`src/rtl/rf_pkg.sv`:
```
// Shared register-file constants and the register address type.
package rf_pkg;
  localparam int NREG = 32;
  localparam int AW   = 5;
  localparam int CW   = 2;
  localparam logic [AW-1:0] REG_ZERO = 5'd0;
  typedef logic [AW-1:0] reg_addr_t;
endpackage

```
`src/rtl/sb_counter.sv`:
```
// Saturating up/down in-flight write counter for one register.
// ovf/unf flag an inc at max or a dec at zero that was refused.
module sb_counter #(
  parameter int CW = 2
) (
  input  logic          clk,
  input  logic          rst,
  input  logic          clr,
  input  logic          inc,
  input  logic          dec,
  output logic [CW-1:0] cnt,
  output logic          ovf,
  output logic          unf
);
  localparam logic [CW-1:0] CNT_MAX = '1;

  logic [CW-1:0] cnt_q, cnt_d;

  always_comb begin
    cnt_d = cnt_q;
    ovf   = 1'b0;
    unf   = 1'b0;
    if (clr) begin
      cnt_d = '0;
    end else if (inc && !dec) begin
      if (cnt_q == CNT_MAX) ovf = 1'b1;
      else                  cnt_d = cnt_q + CW'(1);
    end else if (dec && !inc) begin
      if (cnt_q == '0) unf = 1'b1;
      else             cnt_d = cnt_q - CW'(1);
    end
  end

  always_ff @(posedge clk or negedge rst) begin
    if (!rst) cnt_q <= '0;
    else      cnt_q <= cnt_d;
  end

  assign cnt = cnt_q;
endmodule

```
`src/rtl/rf_scoreboard.sv`:
```
// Write-side scoreboard: tracks outstanding register writes between ID issue and WB,
// and stalls ID while a used source register still has a pending write.
module rf_scoreboard
  import rf_pkg::*;
#(
  parameter int NREG = rf_pkg::NREG,
  parameter int AW   = rf_pkg::AW,
  parameter int CW   = rf_pkg::CW
) (
  input  logic            clk,
  input  logic            rst,
  input  logic            issue_valid,
  input  logic            issue_we,
  input  logic [AW-1:0]   issue_rd,
  input  logic [AW-1:0]   id_rs,
  input  logic [AW-1:0]   id_rt,
  input  logic            id_rs_used,
  input  logic            id_rt_used,
  input  logic            wb_valid,
  input  logic [AW-1:0]   wb_rd,
  input  logic            flush,
  output logic            stall,
  output logic [NREG-1:0] busy_vec,
  output logic            sb_err
);
  logic [CW-1:0]   cnt [NREG];
  logic [NREG-1:0] inc_w, dec_w, ovf_w, unf_w;
  logic            issue_go;
  logic            dec_rs, dec_rt;
  logic [CW-1:0]   pend_rs, pend_rt;
  logic            sb_err_q;

  assign issue_go = issue_valid & issue_we & ~stall;

  assign cnt[0]   = '0;
  assign inc_w[0] = 1'b0;
  assign dec_w[0] = 1'b0;
  assign ovf_w[0] = 1'b0;
  assign unf_w[0] = 1'b0;

  // Register 0 is hard-wired zero, so only r = 1..NREG-1 get a counter.
  for (genvar r = 1; r < NREG; r++) begin : g_cnt
    assign inc_w[r] = issue_go & (issue_rd == AW'(r));
    assign dec_w[r] = wb_valid & (wb_rd == AW'(r));

    sb_counter #(.CW(CW)) u_cnt (
      .clk (clk),
      .rst (rst),
      .clr (flush),
      .inc (inc_w[r]),
      .dec (dec_w[r]),
      .cnt (cnt[r]),
      .ovf (ovf_w[r]),
      .unf (unf_w[r])
    );
  end

  for (genvar r = 0; r < NREG; r++) begin : g_busy
    assign busy_vec[r] = |cnt[r];
  end

  // WB writes rf on the falling edge, so a write retiring this cycle no longer blocks ID.
  assign dec_rs  = wb_valid & (wb_rd == id_rs);
  assign dec_rt  = wb_valid & (wb_rd == id_rt);
  assign pend_rs = cnt[id_rs] - CW'(dec_rs);
  assign pend_rt = cnt[id_rt] - CW'(dec_rt);

  assign stall = rst &
                 ((id_rs_used & (id_rs != REG_ZERO) & (pend_rs != '0)) |
                  (id_rt_used & (id_rt != REG_ZERO) & (pend_rt != '0)));

  always_ff @(posedge clk or negedge rst) begin
    if (!rst)                 sb_err_q <= 1'b0;
    else if (|{ovf_w, unf_w}) sb_err_q <= 1'b1;
  end

  assign sb_err = sb_err_q;
endmodule

```
`config.mk`:
```
export PLATFORM = asap7
export DESIGN_NAME = rf_scoreboard
export DESIGN_NICKNAME = d
export VERILOG_FILES = /design/src/rtl/rf_pkg.sv /design/src/rtl/sb_counter.sv /design/src/rtl/rf_scoreboard.sv
export SDC_FILE = /design/constraint.sdc
export NUM_CORES = 1
export LEC_CHECK = 0
export BUFFER_PORTS_ARGS = -buffer_cell BUFx2_ASAP7_75t_R
export CORE_MARGIN = 3
export CORE_UTILIZATION = 50
export CORNER = TC
export CTS_CLUSTER_SIZE = 25
export DETAILED_ROUTE_END_ITERATION = 8
export GPL_ROUTABILITY_DRIVEN = 0
export PLACE_DENSITY = 0.75
export SYNTH_ARGS = -nofsm -noshare
export SYNTH_HDL_FRONTEND = slang
export SYNTH_SLANG_ARGS = --single-unit
export TNS_END_PERCENT = 10
```
`constraint.sdc`:
```
# times in ps, capacitances in fF
create_clock -name clk -period 1154 [get_ports clk]
set_input_delay 115.4 -clock clk [delete_from_list [all_inputs] [get_ports clk]]
set_output_delay 115.4 -clock clk [all_outputs]
set_load 3 [all_outputs]
```
==> results.sh <==
export IMPL_finClkSkew_ps=4.942
export IMPL_post_cts_setup_buffers=0
export IMPL_ys_top_cells_by_area="DFFASRHQNx1 (21%), NAND2x1 (10%), OA211x2 (7.6%)"
export IMPL_drc=0
export IMPL_diodes=0
export IMPL_layout_nets=1075
export IMPL_cts_root_buf="BUFx4"
export IMPL_crit_path_cell_trace="BUFx2 > INVx1 > OA211x2 > OR3x1 > OA211x2 > OR3x1 > AO22x1 > AO32x1 > NAND2x2 > INVx1 > BUFx2"
export IMPL_peakVddDrop_mv=0.5096
export IMPL_cts_hold_buf=0
export IMPL_area_delta_synth_final_pct=5.033
export IMPL_cpPeakStageDelay_ps=92
export IMPL_reg2reg_to="sb_err"
export IMPL_worst_path_stages=11
export IMPL_cpLargestDelayFamily="buffers and inverters"
export IMPL_drv_cap=0
export IMPL_grt_use_total_pct=7.888
export IMPL_yosysTopAreaCellShare_pct=21.30
export IMPL_drt_iter0_drc=301
export IMPL_reg2regPathDepth=14
export IMPL_worstSetupPathType="primary input to output pin"
export IMPL_floorplan_initialDensity_pct=51.59
export IMPL_timing_final_crit_period_ps=790.6
export IMPL_detail_route_antenna_nets=0
export IMPL_whs_ps=72.48
export IMPL_finalHoldViolations=0
export IMPL_max_clock_freq_mhz=1265
export IMPL_placed_cell_area_um2=115.9
export IMPL_wire_per_inst_um=2.559
export IMPL_ios=62
export IMPL_die_w_um=20.97
export IMPL_status="completed"
export IMPL_vias=9530
export IMPL_hold_class="register to register"
export IMPL_path_buf_inv=4
export IMPL_port_buffers=60
export IMPL_avgSynthCellArea_um2=0.1135
export IMPL_rows=54
export IMPL_htree_levels=3
export IMPL_insertion_delay_ps=66
export IMPL_setup_ws_ps=363.4
export IMPL_fillers=1227
export IMPL_ys_seq_area_share_pct=21.30
export IMPL_crit_required_ps=1039
export IMPL_synth_ff_type="DFFASRHQNx1"
export IMPL_cp_arrival_ps=675
export IMPL_grt_setup_unrepaired="false"
export IMPL_viasPerCell=8.216
export IMPL_dpl_hpwl_um=2331
export IMPL_layout_common_cells="NAND2x1 (128), INVx1 (98), OA211x2 (73)"
export IMPL_pre_cts_slack_ps=371.9
export IMPL_start_kind="primary input"
export IMPL_clkSinkCount=63
export IMPL_wl_um=2969
export IMPL_synth_top_area_cell="DFFASRHQNx1"
export IMPL_cp_endpoint="stall"
export IMPL_final_max_slew_viol_count=0
export IMPL_r2r_setup_slack_ps=539
export IMPL_period_share_pct=68.51
export IMPL_setup_viol=0
export IMPL_grt_max_degree=53
export IMPL_critPathLaunch="id_rt[0]"
export IMPL_syn_inst=988
export IMPL_slowest_stage="BUFx2"
export IMPL_power_static_leakage_nw=100.4
export IMPL_dieArea_um2=439.9
export IMPL_max_slew_margin_rel_pct=29.01
export IMPL_cts_tree="done"
export IMPL_cts_resized=0
export IMPL_tns_ps=0
export IMPL_die_y_um=20.97
export IMPL_r2r_start="g_cnt[13].u_cnt.cnt[1]"
export IMPL_grt_first_pass_wirelength_um=4432
export IMPL_cts_buffers=9
export IMPL_async_flop_share_pct=100.0
export IMPL_core_um2=217.3
export IMPL_grt_overflow=0
export IMPL_tightestPinTransition_ps=227.2
export IMPL_syn_area_um2=112.1
export IMPL_clk_path_buf_depth=2
export IMPL_cp_end_kind="output pin"
export IMPL_synthDistinctLibCells=39
export IMPL_area_sequential_um2=23.88
export IMPL_path_clk_slew_ps=23
export IMPL_path_max_fanout=52
export IMPL_utilization_pct=54.19
export IMPL_firstDrtPassIters=4
export IMPL_power_density_mw_per_mm2=1058
export IMPL_multi_input_area_um2=77.16
export IMPL_final_common_cell="NAND2x1"
export IMPL_yosys_register_bits=63
export IMPL_yosysWarningCount=1
export IMPL_drive_gt1_share_pct=30.23
export IMPL_grt_pass1_vias=7976
export IMPL_stdcell_area_um2=117.7
[per-layer routing]
| layer | vias to the layer above | global-route usage, % | routed length [um] |
|---|---|---|---|
| M7 | - | 0 | 0 |
| M6 | 0 | 0 | 0 |
| M5 | 2 | 1.588 | 75 |
| M2 | 5157 | 18.27 | 1043 |
| M3 | 805 | 14.82 | 1346 |
| M4 | 61 | 3.779 | 502 |
| M1 | 3505 | - | - |
[sequential cells by signal (all words and copies together) (netlist names)]
name,cells
sb_err,1
g_cnt.u_cnt.cnt,62
[how the worst min path moves through the flow]
stage               depth (start not counted)                endpoint              startpoint
floorplan                                   1  g_cnt[18].u_cnt.cnt[1]  g_cnt[18].u_cnt.cnt[1]
global placement                            1  g_cnt[18].u_cnt.cnt[1]  g_cnt[18].u_cnt.cnt[1]
detailed placement                          1  g_cnt[18].u_cnt.cnt[1]  g_cnt[18].u_cnt.cnt[1]
CTS                                         1  g_cnt[18].u_cnt.cnt[1]  g_cnt[18].u_cnt.cnt[1]
global route                                1  g_cnt[18].u_cnt.cnt[1]  g_cnt[18].u_cnt.cnt[1]
finish                                      1  g_cnt[18].u_cnt.cnt[1]  g_cnt[18].u_cnt.cnt[1]
[cell families (layout without fill, tap and decap cells)]
| group | after synthesis | count (layout) | share of synthesized area [%] |
|---|---|---|---|
| xor gates and xnor gates | 26 | 26 | 3.720 |
| buffers and inverters | 175 | 177 | 9.793 |
| other | 2 | 64 | 0.07803 |
| and+or+nand+nor | 447 | 447 | 36.73 |
| AOI/OAI and AO/OA | 275 | 275 | 28.38 |
| DFF | 63 | 63 | 21.30 |
[Yosys cell counts, types with 6 or more instances]
cell type and number:
INVx1 98, OA21x2 64, DFFASRHQNx1 63, NAND2x1 128, OR2x2 12, AO21x1 51
AOI211x1 26, NAND3x1 6, NOR2x1 67, OA211x2 73, OR3x1 66, AND2x2 59
AOI21x1 13, BUFx6f 8, AND3x1 49, OR4x1 15, XNOR2x2 26, AND4x1 19
OAI21x1 24, AO221x1 9, BUFx2 61, OR5x1 12, NOR3x1 8
[power breakdown]
part | switching (mW) | internal, mW
logic | 0.0240 | 0.0129
registers | 0.000447 | 0.0352
clock network | 0.0242 | 0.0277
[per-stage QoR]
| step | cells | power (mW) |
|---|---|---|
| 5_1_grt | 1160 | 0.1290 |
| 4_1_cts | 1160 | 0.1248 |
| 6_report | 1160 | 0.1246 |
| 3_5_place_dp | 1144 | 0.07309 |
| 2_1_floorplan | 1050 | 0.06847 |
| 3_3_place_gp | 1144 | 0.07287 |
[cell type report]
class,count,share of cell area (%)
well taps,108,2.675
repair buffers,63,3.938
clock inverters,1,0.07429
clock buffers,15,1.486
tie cells,64,2.377
flip-flops and latches,63,20.28
inverters,98,3.640
multi-input cells,748,65.53
(Power assumes the default switching activity.)
